**config.mk**
```make
export PLATFORM = ihp-sg13g2
export DESIGN_NAME = serial_adder_ctrl
export DESIGN_NICKNAME = d
export VERILOG_FILES = /design/src/rtl/serial_adder_ctrl.sv
export SDC_FILE = /design/constraint.sdc
export NUM_CORES = 1
export LEC_CHECK = 0
export BUFFER_PORTS_ARGS = -buffer_cell sg13g2_buf_2
export CAP_MARGIN = 20
export CORE_MARGIN = 24
export CORE_UTILIZATION = 48
export DETAILED_ROUTE_END_ITERATION = 6
export PLACE_DENSITY = 0.8
export SLEW_MARGIN = 20
export SYNTH_ARGS = -nofsm -noshare
export SYNTH_HDL_FRONTEND = slang
export SYNTH_SLANG_ARGS = --single-unit
```
**constraint.sdc**
```tcl
create_clock -name clk -period 0.86 [get_ports clk]
set_input_delay 0.172 -clock clk [delete_from_list [all_inputs] [get_ports clk]]
set_output_delay 0.172 -clock clk [all_outputs]
set_load 0.005 [all_outputs]
```
**src/rtl/serial_adder_ctrl.sv**
```systemverilog
// Bit-serial adder controller: round-robin arbitration between two requesters
// for one shared 1-bit adder slice, LSB-first over WIDTH cycles.
module serial_adder_ctrl #(
   parameter int WIDTH = 8
) (
   input  logic             clk,
   input  logic             rst_n,
   input  logic             req0,
   input  logic [WIDTH-1:0] a0,
   input  logic [WIDTH-1:0] b0,
   input  logic             req1,
   input  logic [WIDTH-1:0] a1,
   input  logic [WIDTH-1:0] b1,
   output logic             busy,
   output logic             gnt,
   output logic             done,
   output logic [WIDTH-1:0] sum,
   output logic             cout
);

   localparam int CW = (WIDTH > 1) ? $clog2(WIDTH) : 1;

   typedef enum logic [1:0] {IDLE, ADD, DONE} state_t;

   state_t           state, state_nxt;
   logic             last, last_nxt, gnt_nxt;
   logic [WIDTH-1:0] sa, sb, sa_nxt, sb_nxt, sum_nxt;
   logic             c, c_nxt, cout_nxt;
   logic [CW-1:0]    cnt, cnt_nxt;
   logic             p, g, s, t;

   always_ff @(posedge clk or negedge rst_n) begin
      if (!rst_n) begin
         state <= IDLE;
         gnt   <= 1'b0;
         last  <= 1'b1;
         sa    <= '0;
         sb    <= '0;
         c     <= 1'b0;
         cnt   <= '0;
         sum   <= '0;
         cout  <= 1'b0;
      end else begin
         state <= state_nxt;
         gnt   <= gnt_nxt;
         last  <= last_nxt;
         sa    <= sa_nxt;
         sb    <= sb_nxt;
         c     <= c_nxt;
         cnt   <= cnt_nxt;
         sum   <= sum_nxt;
         cout  <= cout_nxt;
      end
   end

   always_comb begin
      state_nxt = state;
      gnt_nxt   = gnt;
      last_nxt  = last;
      sa_nxt    = sa;
      sb_nxt    = sb;
      c_nxt     = c;
      cnt_nxt   = cnt;
      sum_nxt   = sum;
      cout_nxt  = cout;
      // two half-adder stages on the current LSB
      p = sa[0] ^ sb[0];
      g = sa[0] & sb[0];
      s = p ^ c;
      t = p & c;
      case (state)
         IDLE: begin
            if (req0 || req1) begin
               gnt_nxt   = (req0 && req1) ? ~last : req1;
               sa_nxt    = gnt_nxt ? a1 : a0;
               sb_nxt    = gnt_nxt ? b1 : b0;
               c_nxt     = 1'b0;
               cnt_nxt   = '0;
               state_nxt = ADD;
            end
         end
         ADD: begin
            c_nxt              = g | t;
            sum_nxt            = sum >> 1;
            sum_nxt[WIDTH-1]   = s;
            sa_nxt             = sa >> 1;
            sb_nxt             = sb >> 1;
            cnt_nxt            = cnt + CW'(1);
            if (cnt == CW'(WIDTH - 1)) begin
               cout_nxt  = g | t;
               state_nxt = DONE;
            end
         end
         DONE: begin
            last_nxt  = gnt;
            state_nxt = IDLE;
         end
         default: state_nxt = IDLE;
      endcase
   end

   assign busy = (state != IDLE);
   assign done = (state == DONE);

endmodule

```
**ihp-sg13g2_excerpts/config.mk**
```make
# Excerpt of ihp-sg13g2/config.mk
# The design's config.mk overrides what is set with ?=.
export DONT_USE_CELLS += \
sg13g2_lgcp_1 \
sg13g2_sighold \
sg13g2_slgcp_1 \
sg13g2_dfrbp_2
export MIN_ROUTING_LAYER    ?= Metal2
export MAX_ROUTING_LAYER    ?= Metal5
```
**ihp-sg13g2_excerpts/tech.lef**
```lef
# Excerpt of ihp-sg13g2/lef/sg13g2_tech.lef
LAYER Metal2
  TYPE ROUTING ;
  DIRECTION VERTICAL ;
  PITCH 0.48 ;
  WIDTH 0.20 ;
END Metal2
LAYER Metal3
  TYPE ROUTING ;
  DIRECTION HORIZONTAL ;
  PITCH 0.42 ;
  WIDTH 0.20 ;
END Metal3
LAYER Metal4
  TYPE ROUTING ;
  DIRECTION VERTICAL ;
  PITCH 0.48 ;
  WIDTH 0.20 ;
END Metal4
LAYER Metal5
  TYPE ROUTING ;
  DIRECTION HORIZONTAL ;
  PITCH 0.42 ;
  WIDTH 0.20 ;
END Metal5
# Excerpt of ihp-sg13g2/lef/sg13g2_stdcell.lef
SITE CoreSite
  CLASS CORE ;
  SIZE 0.48 BY 3.78 ;
END CoreSite
```
**ihp-sg13g2_excerpts/setRC.tcl**
```tcl
# Excerpt of ihp-sg13g2/setRC.tcl
# kohm/um and pF/um, for estimates until the routed wires are extracted.
set_layer_rc -layer Metal2 -resistance 2.53519E-03 -capacitance 1.69121E-04
set_layer_rc -layer Metal3 -resistance 1.54329E-03 -capacitance 1.82832E-04
set_layer_rc -layer Metal4 -resistance 6.31424E-04 -capacitance 1.66454E-04
set_layer_rc -layer Metal5 -resistance 6.84051E-04 -capacitance 8.57431E-05
set_wire_rc -signal -resistance 2.07259E-03 -capacitance 1.73072E-04
set_wire_rc -clock -resistance 2.48603E-03 -capacitance 1.44812E-04
```
**ihp-sg13g2_excerpts/cells.lib**
```liberty
/* Excerpt of the cell library that the flow read, with its values unchanged. It holds, for a
   selection of cell families, the type with the most instances after synthesis of the first run. It
   also covers part of the worst setup path after synthesis of the first run. Delay tables are given
   for some arcs of that path. Where several tables fit an arc's edges, the slowest sets its delay;
   tables that set no delay on this path are left out. The other tables are samples, cut to their
   first index points. Everything else is left out. */
/* ihp-sg13g2/lib/sg13g2_stdcell_typ_1p20V_25C.lib */
library (sg13g2_stdcell_typ_1p20V_25C) {
  delay_model : table_lookup;
  capacitive_load_unit (1,pf);
  leakage_power_unit : "1pW";
  time_unit : "1ns";
  voltage_unit : "1V";
  nom_temperature : 25;
  nom_voltage : 1.2;
  operating_conditions (sg13g2_stdcell_typ_1p20V_25C) {
    process : 1;
    temperature : 25;
    voltage : 1.2;
  }
  lu_table_template (TIMING_DELAY_7x7ds1) {
    variable_1 : input_net_transition;
    variable_2 : total_output_net_capacitance;
  }
  power_lut_template (passive_POWER_7x1ds1) {
    variable_1 : input_transition_time;
  }
  cell (sg13g2_a21oi_1) {
    area : 9.072;
    cell_leakage_power : 114.477;
    pin (Y) {
      direction : "output";
      function : "!((A1*A2)+B1)";
    }
    pin (A1) {
      direction : "input";
      capacitance : 0.00301392;
      rise_capacitance : 0.00298592;
      fall_capacitance : 0.00304192;
    }
    pin (A2) {
      direction : "input";
      capacitance : 0.00304949;
      rise_capacitance : 0.00309582;
      fall_capacitance : 0.00300316;
    }
    pin (B1) {
      direction : "input";
      capacitance : 0.00287829;
      rise_capacitance : 0.0029488;
      fall_capacitance : 0.00280779;
    }
  }
  cell (sg13g2_a221oi_1) {
    area : 14.5152;
    pin (Y) {
      direction : "output";
      function : "!((A1*A2)+(B1*B2)+C1)";
      timing () {
        related_pin : "A1";
        timing_sense : negative_unate;
        timing_type : combinational;
        when : "(A2 * B1 * !B2 * !C1)";
        cell_rise (TIMING_DELAY_7x7ds1) {
          index_1 ("0.0186, 0.0966, 0.174, 0.3294, 0.6408, 1.263, 2.5074");
          index_2 ("0.001, 0.0234, 0.039, 0.0648, 0.108, 0.18, 0.3");
          values ( \
            "0.10679, 0.30735, 0.444921, 0.671691, 1.05128, 1.68375, 2.7378", \
            "0.135137, 0.3378, 0.475713, 0.703604, 1.08316, 1.71695, 2.77014", \
            "0.154811, 0.360753, 0.498959, 0.72667, 1.1073, 1.73988, 2.79421", \
            "0.183059, 0.401952, 0.541986, 0.770378, 1.15091, 1.784, 2.83895", \
            "0.219355, 0.471195, 0.61993, 0.854234, 1.2376, 1.87153, 2.92674", \
            "0.256057, 0.574737, 0.74316, 0.998888, 1.39894, 2.04265, 3.09675", \
            "0.29415, 0.717137, 0.92849, 1.22462, 1.67253, 2.3567, 3.43885" \
          );
        }
      }
    }
    pin (A1) {
      direction : "input";
      capacitance : 0.00296655;
      rise_capacitance : 0.00294125;
      fall_capacitance : 0.00299185;
    }
    pin (A2) {
      direction : "input";
      capacitance : 0.00300247;
      rise_capacitance : 0.00305076;
      fall_capacitance : 0.00295419;
    }
    pin (B1) {
      direction : "input";
      capacitance : 0.00292453;
      rise_capacitance : 0.00291621;
      fall_capacitance : 0.00293285;
    }
    pin (B2) {
      direction : "input";
      capacitance : 0.00302059;
      rise_capacitance : 0.00308525;
      fall_capacitance : 0.00295594;
    }
    pin (C1) {
      direction : "input";
      capacitance : 0.0028559;
      rise_capacitance : 0.00293337;
      fall_capacitance : 0.00277843;
    }
  }
  cell (sg13g2_and2_1) {
    area : 9.072;
    cell_leakage_power : 137.61;
    pin (X) {
      direction : "output";
      function : "(A*B)";
    }
    pin (A) {
      direction : "input";
      capacitance : 0.00254256;
      rise_capacitance : 0.00254437;
      fall_capacitance : 0.00254074;
    }
    pin (B) {
      direction : "input";
      capacitance : 0.00253612;
      rise_capacitance : 0.0025895;
      fall_capacitance : 0.00248274;
    }
  }
  cell (sg13g2_dfrbpq_1) {
    area : 48.9888;
    cell_leakage_power : 510.516;
    pin (Q) {
      direction : "output";
      function : "IQ";
    }
    pin (CLK) {
      direction : "input";
      capacitance : 0.00276968;
      rise_capacitance : 0.00296935;
      fall_capacitance : 0.00253673;
      internal_power () {
        rise_power (passive_POWER_7x1ds1) {
          index_1 ("0.0186, 0.0966, 0.174");
          values ( \
            "0.0110468, 0.0106605, 0.0106869" \
          );
        }
      }
    }
    pin (D) {
      direction : "input";
      capacitance : 0.00141962;
      rise_capacitance : 0.00140953;
      fall_capacitance : 0.00142972;
    }
    pin (RESET_B) {
      direction : "input";
      capacitance : 0.00508666;
      rise_capacitance : 0.00509659;
      fall_capacitance : 0.00507838;
    }
    ff (IQ,IQN) {
      clear : "RESET_B'";
      clocked_on : "CLK";
      next_state : "D";
    }
  }
  cell (sg13g2_mux2_1) {
    area : 18.144;
    cell_leakage_power : 246.339;
    pin (X) {
      direction : "output";
      function : "(!S*A0)+(S*A1)";
    }
    pin (A0) {
      direction : "input";
      capacitance : 0.00278055;
      rise_capacitance : 0.00282301;
      fall_capacitance : 0.00273808;
    }
    pin (A1) {
      direction : "input";
      capacitance : 0.00288461;
      rise_capacitance : 0.0029269;
      fall_capacitance : 0.00284232;
    }
    pin (S) {
      direction : "input";
      capacitance : 0.00505031;
      rise_capacitance : 0.00509659;
      fall_capacitance : 0.00500403;
    }
  }
  cell (sg13g2_nor2_1) {
    area : 7.2576;
    cell_leakage_power : 82.9235;
    pin (Y) {
      direction : "output";
      function : "!(A+B)";
    }
    pin (A) {
      direction : "input";
      capacitance : 0.00304068;
      rise_capacitance : 0.00301218;
      fall_capacitance : 0.00306918;
    }
    pin (B) {
      direction : "input";
      capacitance : 0.00291906;
      rise_capacitance : 0.00299277;
      fall_capacitance : 0.00284534;
    }
  }
  cell (sg13g2_or2_1) {
    area : 9.072;
    pin (X) {
      direction : "output";
      function : "(A+B)";
      timing () {
        related_pin : "B";
        timing_sense : positive_unate;
        timing_type : combinational;
        cell_rise (TIMING_DELAY_7x7ds1) {
          index_1 ("0.0186, 0.0966, 0.174, 0.3294, 0.6408, 1.263, 2.5074");
          index_2 ("0.001, 0.0234, 0.039, 0.0648, 0.108, 0.18, 0.3");
          values ( \
            "0.0521907, 0.117816, 0.161141, 0.232647, 0.352077, 0.551049, 0.882594", \
            "0.0863646, 0.152687, 0.196159, 0.267878, 0.387377, 0.586647, 0.917926", \
            "0.107793, 0.174958, 0.218268, 0.289655, 0.40913, 0.608383, 0.940146", \
            "0.137422, 0.208057, 0.251153, 0.322367, 0.44155, 0.640166, 0.97187", \
            "0.17784, 0.256269, 0.299015, 0.369789, 0.488455, 0.687615, 1.01918", \
            "0.228646, 0.320902, 0.363674, 0.434384, 0.553135, 0.751489, 1.08225", \
            "0.29044, 0.405485, 0.452266, 0.524548, 0.644337, 0.84397, 1.17449" \
          );
        }
      }
    }
    pin (A) {
      direction : "input";
      capacitance : 0.00246875;
      rise_capacitance : 0.0024593;
      fall_capacitance : 0.00247819;
    }
    pin (B) {
      direction : "input";
      capacitance : 0.00229712;
      rise_capacitance : 0.00234896;
      fall_capacitance : 0.00224527;
    }
  }
}
```
* Use of the excerpt's cells after synthesis of the first run
** Instances and area
- dfrbpq_1 :: count 33, area 1616.6 µm²
- a21oi_1 :: count 17, area 154.2 µm²
- nor2_1 :: count 15, area 108.9 µm²
- and2_1 :: count 13, area 117.9 µm²
- a221oi_1 :: count 10, area 145.2 µm²
- mux2_1 :: count 9, area 163.3 µm²
- or2_1 :: count 2, area 18.1 µm²
- other types (16) :: count 69, area 707.0 µm²
- all cells :: count 168, area 3031.3 µm²

* Slew, load and delay along the worst setup path after synthesis of the first run
OpenSTA, ideal clock, no wires.
** Launch
- Path type :: input to register
- Input arrival :: 0.1720 ns
** Arc by arc
- buf_8 :: arc A->X, transitions fall->fall, input transition 0.0000 ns, output load 0.0283 pF, arc delay 0.0637 ns, output arrival 0.2357 ns
- nor3_2 :: arc C->Y, transitions fall->rise, input transition 0.0255 ns, output load 0.0081 pF, arc delay 0.0806 ns, output arrival 0.3163 ns
- or2_1 :: arc B->X, transitions rise->rise, input transition 0.0884 ns, output load 0.0087 pF, arc delay 0.1056 ns, output arrival 0.4219 ns
- buf_8 :: arc A->X, transitions rise->rise, input transition 0.0473 ns, output load 0.0278 pF, arc delay 0.0803 ns, output arrival 0.5022 ns
- nor2_2 :: arc B->Y, transitions rise->fall, input transition 0.0286 ns, output load 0.0174 pF, arc delay 0.0445 ns, output arrival 0.5467 ns
- buf_8 :: arc A->X, transitions fall->fall, input transition 0.0400 ns, output load 0.0296 pF, arc delay 0.0834 ns, output arrival 0.6300 ns
- a221oi_1 :: arc A1->Y, transitions fall->rise, input transition 0.0273 ns, output load 0.0014 pF, arc delay 0.1136 ns, output arrival 0.7436 ns
** End of the path
- Arrival :: 0.7436 ns
- Data required time :: 0.7210 ns
- Setup slack :: -0.0226 ns

==> results of run 1 <==
==> cells in the mapped netlist <==
cell	number	area share, %
a21o_1	2	0.84
buf_4	1	0.48
buf_2	3	0.90
a21oi_1	17	5.1
and3_1	1	0.42
nor2_2	2	0.72
a221oi_1	10	4.8
nor3_2	1	0.54
dfrbpq_1	33	53
nor3_1	2	0.60
a22oi_1	15	5.4
nor2_1	15	3.6
buf_1	5	1.2
or2_1	2	0.60
nand2b_1	2	0.60
nor2b_1	12	3.6
xnor2_1	2	0.96
inv_1	7	1.3
and2_1	13	3.9
o21ai_1	6	1.8
nand2_1	4	0.96
buf_8	4	3.1
mux2_1	9	5.4
==> report_power, final <==
group          internal, mW  total [mW]  switching, mW
clock                 0.407       0.770          0.363
combinational          1.42        2.31          0.892
sequential             3.12        3.43          0.316
total                  4.95        6.52           1.57
==> cell families after synthesis <==
logic type,synth area share (%)
AND/OR/NAND/NOR,15.5
XOR/XNOR,0.958
buffers and inverters,6.94
AO/OA/AOI/OAI,17.9
multiplexers,5.39
flip-flops,53.3
==> worst max-delay path, delay by kind of cell, from the launching register on <==
| family | cells | cell delay, ns |
|---|---|---|
| simple gates | 2 | 0.30 |
| mux | 1 | 0.16 |
| flops | 1 | 0.22 |
| buf+inv | 1 | 0.10 |
==> registers in the layout, summed over array words and instances, names as in the netlist <==
name,flops
sa,8
sb,8
sum,8
cnt,3
state,2
c,1
cout,1
gnt,1
last,1
==> metrics by stage <==
step	worst slack [ns]	setup TNS [ns]	instance area, um^2
final	-0.0360	-0.115	4100
after CTS	-0.0262	-0.0262	3940
after global placement	-0.0299	-0.245	3630
after detailed placement	-0.0578	-0.576	3630
after global routing	-0.0923	-1.25	4100
after floorplan	-0.0226	-0.175	3030
==> worst max-delay path by stage <==
stage	cells after the start	endpoint	start	slack [ns]
2_1_floorplan	7	sa[5]	req1	-0.02
5_1_grt	5	sb[4]	state[0]	-0.09
6_report	4	cout	state[0]	-0.04
3_3_place_gp	6	sa[6]	req0	-0.03
4_1_cts	3	busy	state[0]	-0.03
3_5_place_dp	7	sa[3]	req1	-0.06
==> repair_timing <==
| action | CTS | global route |
|---|---|---|
| setup buffers | 5 | 6 |
| endpoints found under the setup margin | 24 | 31 |
| gates resized for setup | 16 | 16 |
| endpoints found under the hold margin | 0 | 0 |
| pin swaps | 4 | 14 |
==> final cells by class <==
type                       instances  area [um^2]  area share [%]
clock buffer                       9          131            3.19
clock inverter                     7         38.1           0.930
inverter                           7         38.1           0.930
multi-input combinational        115         1230            29.9
sequential                        33         1620            39.6
timing repair buffer              90         1040            25.4
==> routing by layer <==
layer / wire, um / global-route usage (%) / share of wire, % / vias up
Metal5: 0 / 0 / 0 / -
Metal2: 3600 / 14.8 / 55 / 667
Metal1: - / - / - / 802
Metal4: 175 / 0 / 2.7 / 0
Metal3: 2740 / 8.52 / 42 / 36
==> cell usage in the layout (no fill, tap or decap) <==
master and count:
nand2_1 3, buf_8 16, dfrbpq_1 30, nor2b_2 2, a21oi_1 17, and3_1 1
buf_4 13, buf_2 54, nor2b_1 10, and2_2 1, mux2_1 9, nand2_2 1
xnor2_1 2, nor3_1 2, nor3_2 1, buf_1 16, and2_1 12, nor2_2 3
nand2b_1 1, nand2b_2 1, o21ai_1 6, a221oi_1 10, inv_1 14, or2_1 2
nor2_1 14, a21o_1 2, dfrbpq_2 3, a22oi_1 15
==> results.yml, run 1 <==
global_routing:
  antenna_found_initial: 0
  grt_pass1_wl_um: 9930
  grt_pass1_vias: 1554
  grt_overflow: 0
  grt_use_total_pct: 5.65
  grt_max_degree: 9
logic_synthesis:
  syn_avg_cell_area_um2: 18.0
  seq_area_frac_synth_pct: 53.3
  synth_cell_types: 23
  synth_area_mm2: 0.00303
  synthCells: 168
  synth.net_count: 204
  yosys_warnings: 1
  synth-seq-cells: 33
power:
  ir_drop_uv: 12700
  powerDensity_mw_per_mm2: 1590
  power_mw: 6.52
  p_leak_nw: 154
timing:
  hold_viol: 0
  tightest_slew_ns: 0.193
  slew_headroom_pct: 92.3
  worst_hold_slack_ns: 0.160
  fin_ws_ns: -0.0360
  skew_ns: 0.00426
  slew_violations: 0
  drv_fanout: 0
  fmax_mhz: 1120
  rsz0062_at_grt: "yes"
  period_minus_slack_ns: 0.896
  fin_crit_sh_pct: 104
  finalSetupViolCount: 9
clock_tree:
  h-tree-depth: 3
  cts_tree: "done"
  worstSkewPairLatency_ns: 0.22
  cts-root-buf: "buf_4"
  clk_pin_slew_worst_paths_ns: 0.04
  cts_made_buffers: 9
  clockBufferDepth: 2
  numClockSinks: 33
  hold_buffers: 0
route:
  dr.pass1.iters: 4
  wirelength_um: 6520
  vias: 1505
  viasPerCell: 5.77
  drcViolationCount: 0
  drtIter0Drc: 69
  wl_per_cell_um: 25.0
  ant_nets: 0
worst_setup_path:
  critPathCaptureType: "flip-flop"
  cpMaxStageDelayCell: "dfrbpq_2"
  r2r_end: "cout"
  ff2ff_path_depth: 4
  max_stage_delay_ns: 0.22
  reg2reg_from: "state[0]"
  crit_type: "flip-flop to flip-flop"
  worst_ep_arrival_time_ns: 1.00
  crit_required_ns: 0.96
  startpoint_type: "flip-flop"
  worstPathMaxFanout: 4
  r2r_slack_ns: -0.04
  path_cells: "nor2b_2, buf_8, and3_1, mux2_1"
floorplan:
  ios: 48
  die-width_um: 127
  coreArea_mm2: 0.00599
  row_count: 20
  die_h_um: 127
  n_tap_cell: 0
  initial_core_util_pct: 50.6
  die_area_mm2: 0.0162
finish:
  area_growth_pct: 35.1
  drive_gt1_share_pct: 36.4
  final_util_pct: 68.4
  fillers: 279
  fin_nets: 292
  n_antenna_cell: 0
  final_cell_count_no_fill: 261
hold_path:
  min_path_cells: 3
  min_from: "a1[0]"
  min_to: "sa[0]"
  hold_path.class: "primary input to flip-flop"
place:
  dp_cells: 235
  numPortBuffers: 47
  gp_congestion: 0.528
  dpl.hpwl_um: 5030
status:
  violations: "setup timing"
  status: "finished, violations left"
run:
  drv_cap: 0
Note: power is estimated with default switching activity, not from simulation.
==> run 2: changes to the inputs <==
--- a/config.mk
+++ b/config.mk
@@ -7,7 +7,7 @@
 export LEC_CHECK = 0
 export BUFFER_PORTS_ARGS = -buffer_cell sg13g2_buf_2
 export CAP_MARGIN = 20
-export CORE_MARGIN = 24
+export CORE_MARGIN = 17
 export CORE_UTILIZATION = 48
 export DETAILED_ROUTE_END_ITERATION = 6
 export PLACE_DENSITY = 0.8
==> run 2 against run 1 <==
  * The flow still finishes with violations (setup timing)
  * Clock skew rose by 0.0022 ns
  * Register-to-register slack got worse by 0.02 ns
  * Clock-buffer cell count did not move
  * Die area fell by 21%
  * Setup slack got worse by 0.019 ns
  * Utilization rose by 2.1 points
  * Non-clock buffer count rose by 5
  * Cell area rose by 2.4%
  * First-iteration DRC count fell by 14%
  * Critical endpoint is now sa[4]
  * Largest cell class unchanged
==> results.yml, run 2 (synthesis results as in run 1) <==
floorplan:
  ios: 48
  die-width_um: 113
  coreArea_mm2: 0.00595
  row_count: 20
  initial_core_util_pct: 50.9
  die_area_mm2: 0.0129
  n_tap_cell: 0
  die_h_um: 113
route:
  vias: 1499
  dr.pass1.iters: 5
  metal2_length_um: 3550
  wl_metal3_um: 2590
  top_layer: "Metal4"
  drtIter0Drc: 59
  wirelength_um: 6350
  drcViolationCount: 0
  viasPerCell: 5.64
  wl_per_cell_um: 23.9
  ant_nets: 0
  wl_metal4_um: 210
worst_setup_path:
  startpoint_type: "flip-flop"
  crit_type: "flip-flop to flip-flop"
  cpMaxStageDelayCell: "dfrbpq_2"
  cpLargestDelayFamily: "simple AND/OR/NAND/NOR gates"
  cpMostUsedCell: "buf_8"
  crit_required_ns: 0.93
  worstPathMaxFanout: 6
  critPathCaptureType: "flip-flop"
  path_cells: "nor3_2, nor2_2, buf_8, buf_8, nor2_1, a221oi_1"
  max_stage_delay_ns: 0.21
  worst_ep_arrival_time_ns: 0.99
  path_buf_inv: 2
global_routing:
  grt_pass1_wl_um: 9970
  grt_pass1_vias: 1598
  antenna_found_initial: 0
  grt_overflow: 0
  grt_max_degree: 9
  grt_use_total_pct: 7.17
timing:
  skew_ns: 0.00649
  fin_crit_sh_pct: 106
  worst_hold_slack_ns: 0.160
  drv_fanout: 0
  slew_headroom_pct: 90.8
  tightest_slew_ns: 0.230
  fmax_mhz: 1090
  hold_viol: 0
  finalSetupViolCount: 11
  slew_violations: 0
  period_minus_slack_ns: 0.915
  rsz0062_at_grt: "yes"
  fin_ws_ns: -0.0551
finish:
  area_growth_pct: 38.4
  mostFrequentLayoutCell: "buf_2"
  layout_common_cells: "59 x buf_2, 31 x dfrbpq_1, 18 x buf_1"
  reg.largest.list: "sa x8, sb x8, sum x8"
  n_antenna_cell: 0
  fin_nets: 297
  drive_gt1_share_pct: 40.2
status:
  violations: "setup timing"
  status: "finished, violations left"
power:
  p_switching_mw: 1.66
  p_comb_share_pct: 36.3
  intPower_mw: 4.99
  switching_share_pct: 25.0
  ir_drop_uv: 22100
  pwr-share-seq_pct: 51.8
  p_clk_share_pct: 11.9
  p_leak_nw: 147
  powerDensity_mw_per_mm2: 1590
  power_mw: 6.65
place:
  dpl.hpwl_um: 4720
  gp_congestion: 0.533
  numPortBuffers: 47
clock_tree:
  h-tree-depth: 3
  cts_tree: "done"
  clockBufferDepth: 2
  clk_pin_slew_worst_paths_ns: 0.04
  cts-root-buf: "buf_4"
  cts_made_buffers: 9
  worstSkewPairLatency_ns: 0.22
  numClockSinks: 33
hold_path:
  hold_path.class: "primary input to flip-flop"
run:
  drv_cap: 0
## run 2: changes by cell type in the layout (fill, tap and decap cells not counted), moves of 2 or more
cell,previous run,this run
buf_2,54,59
nor2_1,14,10
nor2_2,3,7
a21oi_1,17,15
a21oi_2,0,2
buf_1,16,18
buf_4,13,11
nor3_1,2,0
nor3_2,1,3
## run 2: stage by stage
stage / area, um^2 / TNS (ns) / setup WS [ns] / utilization (%) / std cells
final: 4200 / -0.189 / -0.0551 / 70.5 / 266
after global routing: 4200 / -1.35 / -0.112 / 70.5 / 266
after CTS: 4060 / -0.174 / -0.0360 / 68.2 / 263
after detailed placement: 3650 / -0.802 / -0.0752 / 61.4 / 237
after global placement: 3650 / -0.870 / -0.0771 / 61.4 / 237
after floorplan: 3030 / -0.175 / -0.0226 / - / 168
## run 2: worst register-to-register path, stage by stage (launching register included)
cell and delay, ns:
dfrbpq_2 0.21, nor3_2 0.05, nor2_2 0.16, buf_8 0.13
buf_8 0.07, nor2_1 0.03, a221oi_1 0.10
## run 2: path summary, 6_finish.rpt
| check | start | end | slack [ns] | cells after the start |
|---|---|---|---|---|
| max | state[0] | sa[4] | -0.06 | 6 |
| min | b1[7] | sb[7] | 0.16 | 3 |
| max reg2reg | state[0] | sa[4] | -0.06 | 6 |
| min reg2reg | sb[7] | sb[7] | 0.29 | 2 |
| max in group asynchronous | rst_n | c | 0.35 | 2 |
| min in group asynchronous | rst_n | sa[3] | 0.21 | 1 |
## run 2: metal layers
layer   track usage, %  up-vias
Metal1               -      810
Metal2            19.2      654
Metal3            10.3       35
Metal4           0.225        0
Metal5               0        -
## run 2: repair_timing
action,CTS,global route
endpoints found under the hold margin,0,0
setup buffers,10,3
hold buffers,0,0
pin swaps,14,8
resized for setup,22,20
setup endpoints to repair,29,31
## run 2: cell type report
type	count	area [um^2]
Clock buffer	9	131
Timing Repair Buffer	95	1090
Inverter	7	38.1
Sequential cell	33	1620
Multi-Input combinational cell	115	1280
Clock inverter	7	38.1
Fill cell	264	1750
## run 2: power groups by stage
stage | logic (mW) | clock network [mW] | registers (mW)
after floorplan | 1.27 | 0 | 3.35
after global placement | 1.81 | 0 | 3.41
after detailed placement | 1.88 | 0 | 3.43
after CTS | 2.16 | 0.806 | 3.43
after global routing | 2.63 | 0.882 | 3.52
final | 2.41 | 0.791 | 3.45
==> run 3: changes to the inputs <==
--- a/config.mk
+++ b/config.mk
@@ -5,12 +5,13 @@
 export SDC_FILE = /design/constraint.sdc
 export NUM_CORES = 1
 export LEC_CHECK = 0
+export ABC_AREA = 1
 export BUFFER_PORTS_ARGS = -buffer_cell sg13g2_buf_2
 export CAP_MARGIN = 20
 export CORE_MARGIN = 17
-export CORE_UTILIZATION = 48
+export CORE_UTILIZATION = 54
 export DETAILED_ROUTE_END_ITERATION = 6
-export PLACE_DENSITY = 0.8
+export PLACE_DENSITY = 0.85
 export SLEW_MARGIN = 20
 export SYNTH_ARGS = -nofsm -noshare
 export SYNTH_HDL_FRONTEND = slang
==> constraint.sdc (replaced) <==
create_clock -name clk -period 0.85 [get_ports clk]
set_input_delay 0.17 -clock clk [delete_from_list [all_inputs] [get_ports clk]]
set_output_delay 0.17 -clock clk [all_outputs]
set_load 0.005 [all_outputs]
==> run 3 against run 2 <==
  * The run now ends clean
  * Via count rose by 8.1%
  * Sequential share of layout area rose by 1.3 points
  * Combinational power fell by 12%
  * Largest cell class unchanged
  * Highest routed layer unchanged
==> results.yml, run 3 <==
status:
  status: "completed"
route:
  ant_nets: 0
  drtIter0Drc: 89
  vias: 1621
  wl_per_cell_um: 20.2
  viasPerCell: 5.25
  dr.pass1.iters: 4
  drcViolationCount: 0
  wirelength_um: 6240
worst_setup_path:
  path_buf_inv: 2
  ff2ff_path_depth: 7
  critPathCaptureType: "flip-flop"
  worstPathMaxFanout: 8
  reg2reg_from: "state[0]"
  r2r_end: "sb[0]"
  crit_required_ns: 0.96
  cpLargestDelayFamily: "simple AND/OR/NAND/NOR gates"
  max_stage_delay_ns: 0.23
  startpoint_type: "flip-flop"
  cpMaxStageDelayCell: "dfrbpq_2"
  crit_type: "flip-flop to flip-flop"
  worst_ep_arrival_time_ns: 0.95
  r2r_slack_ns: 0.01
  path_cells: "inv_4, nand2_2, nand2_2, buf_8, a21oi_1, nand2_1, nand2_1"
clock_tree:
  clockBufferDepth: 2
  hold_buffers: 0
  h-tree-depth: 3
  clk_pin_slew_worst_paths_ns: 0.04
  cts_made_buffers: 9
  cts_tree: "done"
  numClockSinks: 33
  worstSkewPairLatency_ns: 0.23
  cts-root-buf: "buf_4"
logic_synthesis:
  yosys_warnings: 1
  synth_area_mm2: 0.00321
  synth_top_area_share_pct: 50.4
  seq_area_frac_synth_pct: 50.4
  synth_cell_types: 20
  synth_common_cells: "66 x nand2_1, 33 x dfrbpq_1, 29 x nand3_1"
  synth_area_leaders: "dfrbpq_1 50%, nand2_1 15%, nand3_1 8.2%, inv_1 4.2%, a21oi_1 3.7%"
  syn_avg_cell_area_um2: 14.4
  synth-seq-cells: 33
  yosysTopAreaCell: "dfrbpq_1"
  synth.most_common_cell: "nand2_1"
  synthCells: 223
  synth_ff_type: "dfrbpq_1"
  synth.net_count: 259
run:
  drv_cap: 0
hold_path:
  hold_path.class: "primary input to async pin"
floorplan:
  die_area_mm2: 0.0123
  die-width_um: 111
  ios: 48
  row_count: 19
  die_h_um: 111
  n_tap_cell: 0
  initial_core_util_pct: 58.5
  coreArea_mm2: 0.00548
power:
  p_comb_share_pct: 33.4
  intPower_mw: 4.53
  p_switching_mw: 1.80
  pwr-share-seq_pct: 54.0
  ir_drop_uv: 12000
  powerDensity_mw_per_mm2: 1560
  p_clk_share_pct: 12.6
  p_leak_nw: 119
  switching_share_pct: 28.4
timing:
  skew_ns: 0.00416
  tightest_slew_ns: 0.139
  fin_crit_sh_pct: 98.4
  drv_fanout: 0
  period_minus_slack_ns: 0.837
  hold_viol: 0
  rsz0062_at_grt: "yes"
  fmax_mhz: 1200
  finalSetupViolCount: 0
  slew_violations: 0
  slew_headroom_pct: 94.5
global_routing:
  grt_pass1_wl_um: 9670
  grt_pass1_vias: 1614
  grt_use_total_pct: 7.15
  grt_overflow: 0
  antenna_found_initial: 0
  grt_max_degree: 9
finish:
  area_growth_pct: 26.4
  drive_gt1_share_pct: 30.4
  mostFrequentLayoutCell: "nand2_1"
  reg.largest.list: "sa x8, sb x8, sum x8"
  layout_common_cells: "64 x nand2_1, 54 x buf_2, 32 x inv_1, 32 x dfrbpq_1, 29 x nand3_1"
  fin_nets: 340
  n_antenna_cell: 0
  final_util_pct: 73.9
  finalInstanceArea_mm2: 0.00405
place:
  gp_congestion: 0.489
  numPortBuffers: 47
  dpl.hpwl_um: 4700
  placed_cell_area_mm2: 0.00376
## run 3: final cells by class
type / count / area, um^2
clock buffer: 9 / 131
fill: 246 / 1430
sequential: 33 / 1620
timing repair buffer: 79 / 773
multi-input combinational: 151 / 1310
clock inverter: 7 / 38.1
inverter: 30 / 180
## run 3: power by group through the flow
stage               Clock, mW  Sequential, mW  Combinational (mW)
global placement            0            3.40                1.88
CTS                     0.816            3.39                1.95
floorplan                   0            3.35                1.35
global route            0.892            3.48                2.37
finish                  0.799            3.42                2.12
detailed placement          0            3.40                1.95
## run 3: cell families after synthesis
logic type | Yosys count | share of synthesized area (%)
AO/OA/AOI/OAI | 30 | 9.17
XOR/XNOR | 2 | 0.905
buffers and inverters | 39 | 9.22
flip-flops | 33 | 50.4
multiplexers | 1 | 0.566
AND/OR/NAND/NOR | 118 | 29.7
## run 3: worst max path at each step
stage             start  endpoint  cells after the start  slack, ns
2_1_floorplan  state[0]     sb[1]                      7       0.11
3_3_place_gp   state[0]      cout                      5       0.01
3_5_place_dp       req0     sa[5]                      7     -0.009
4_1_cts        state[0]      done                      2      -0.03
5_1_grt            last     sb[0]                      8      -0.08
6_report       state[0]     sb[0]                      7       0.01
## run 3: metrics by stage
step / power [mW] / setup TNS (ns) / instances / worst slack [ns] / hold slack [ns]
6_report: 6.33 / 0 / 309 / 0.0134 / 0.167
5_1_grt: 6.74 / -0.318 / 309 / -0.0819 / 0.149
4_1_cts: 6.15 / -0.0592 / 303 / -0.0297 / 0.158
3_5_place_dp: 5.35 / -0.0246 / 287 / -0.00931 / 0.284
3_3_place_gp: 5.27 / 0 / 287 / 0.0103 / 0.282
2_1_floorplan: 4.70 / 0 / 223 / 0.114 / 0.267
## run 3: worst register-to-register path: cells and delay by family (launching register included)
kind | cells | stage delay [ns]
flip-flops | 1 | 0.23
AND/OR/NAND/NOR | 4 | 0.26
AO/OA/AOI/OAI | 1 | 0.08
buffers and inverters | 2 | 0.16
## run 3: routing by layer
metal / vias to the layer above / wire length, um / global-route usage [%]
Metal2: 707 / 3620 / 19.1
Metal1: 894 / - / -
Metal4: 0 / 100 / 0
Metal3: 20 / 2510 / 10.6
Metal5: - / 0 / 0
## run 3: repair_timing
item	CTS	global route
pin swaps	0	4
setup endpoints to repair	5	28
gates resized for setup	0	19
setup buffers	0	6
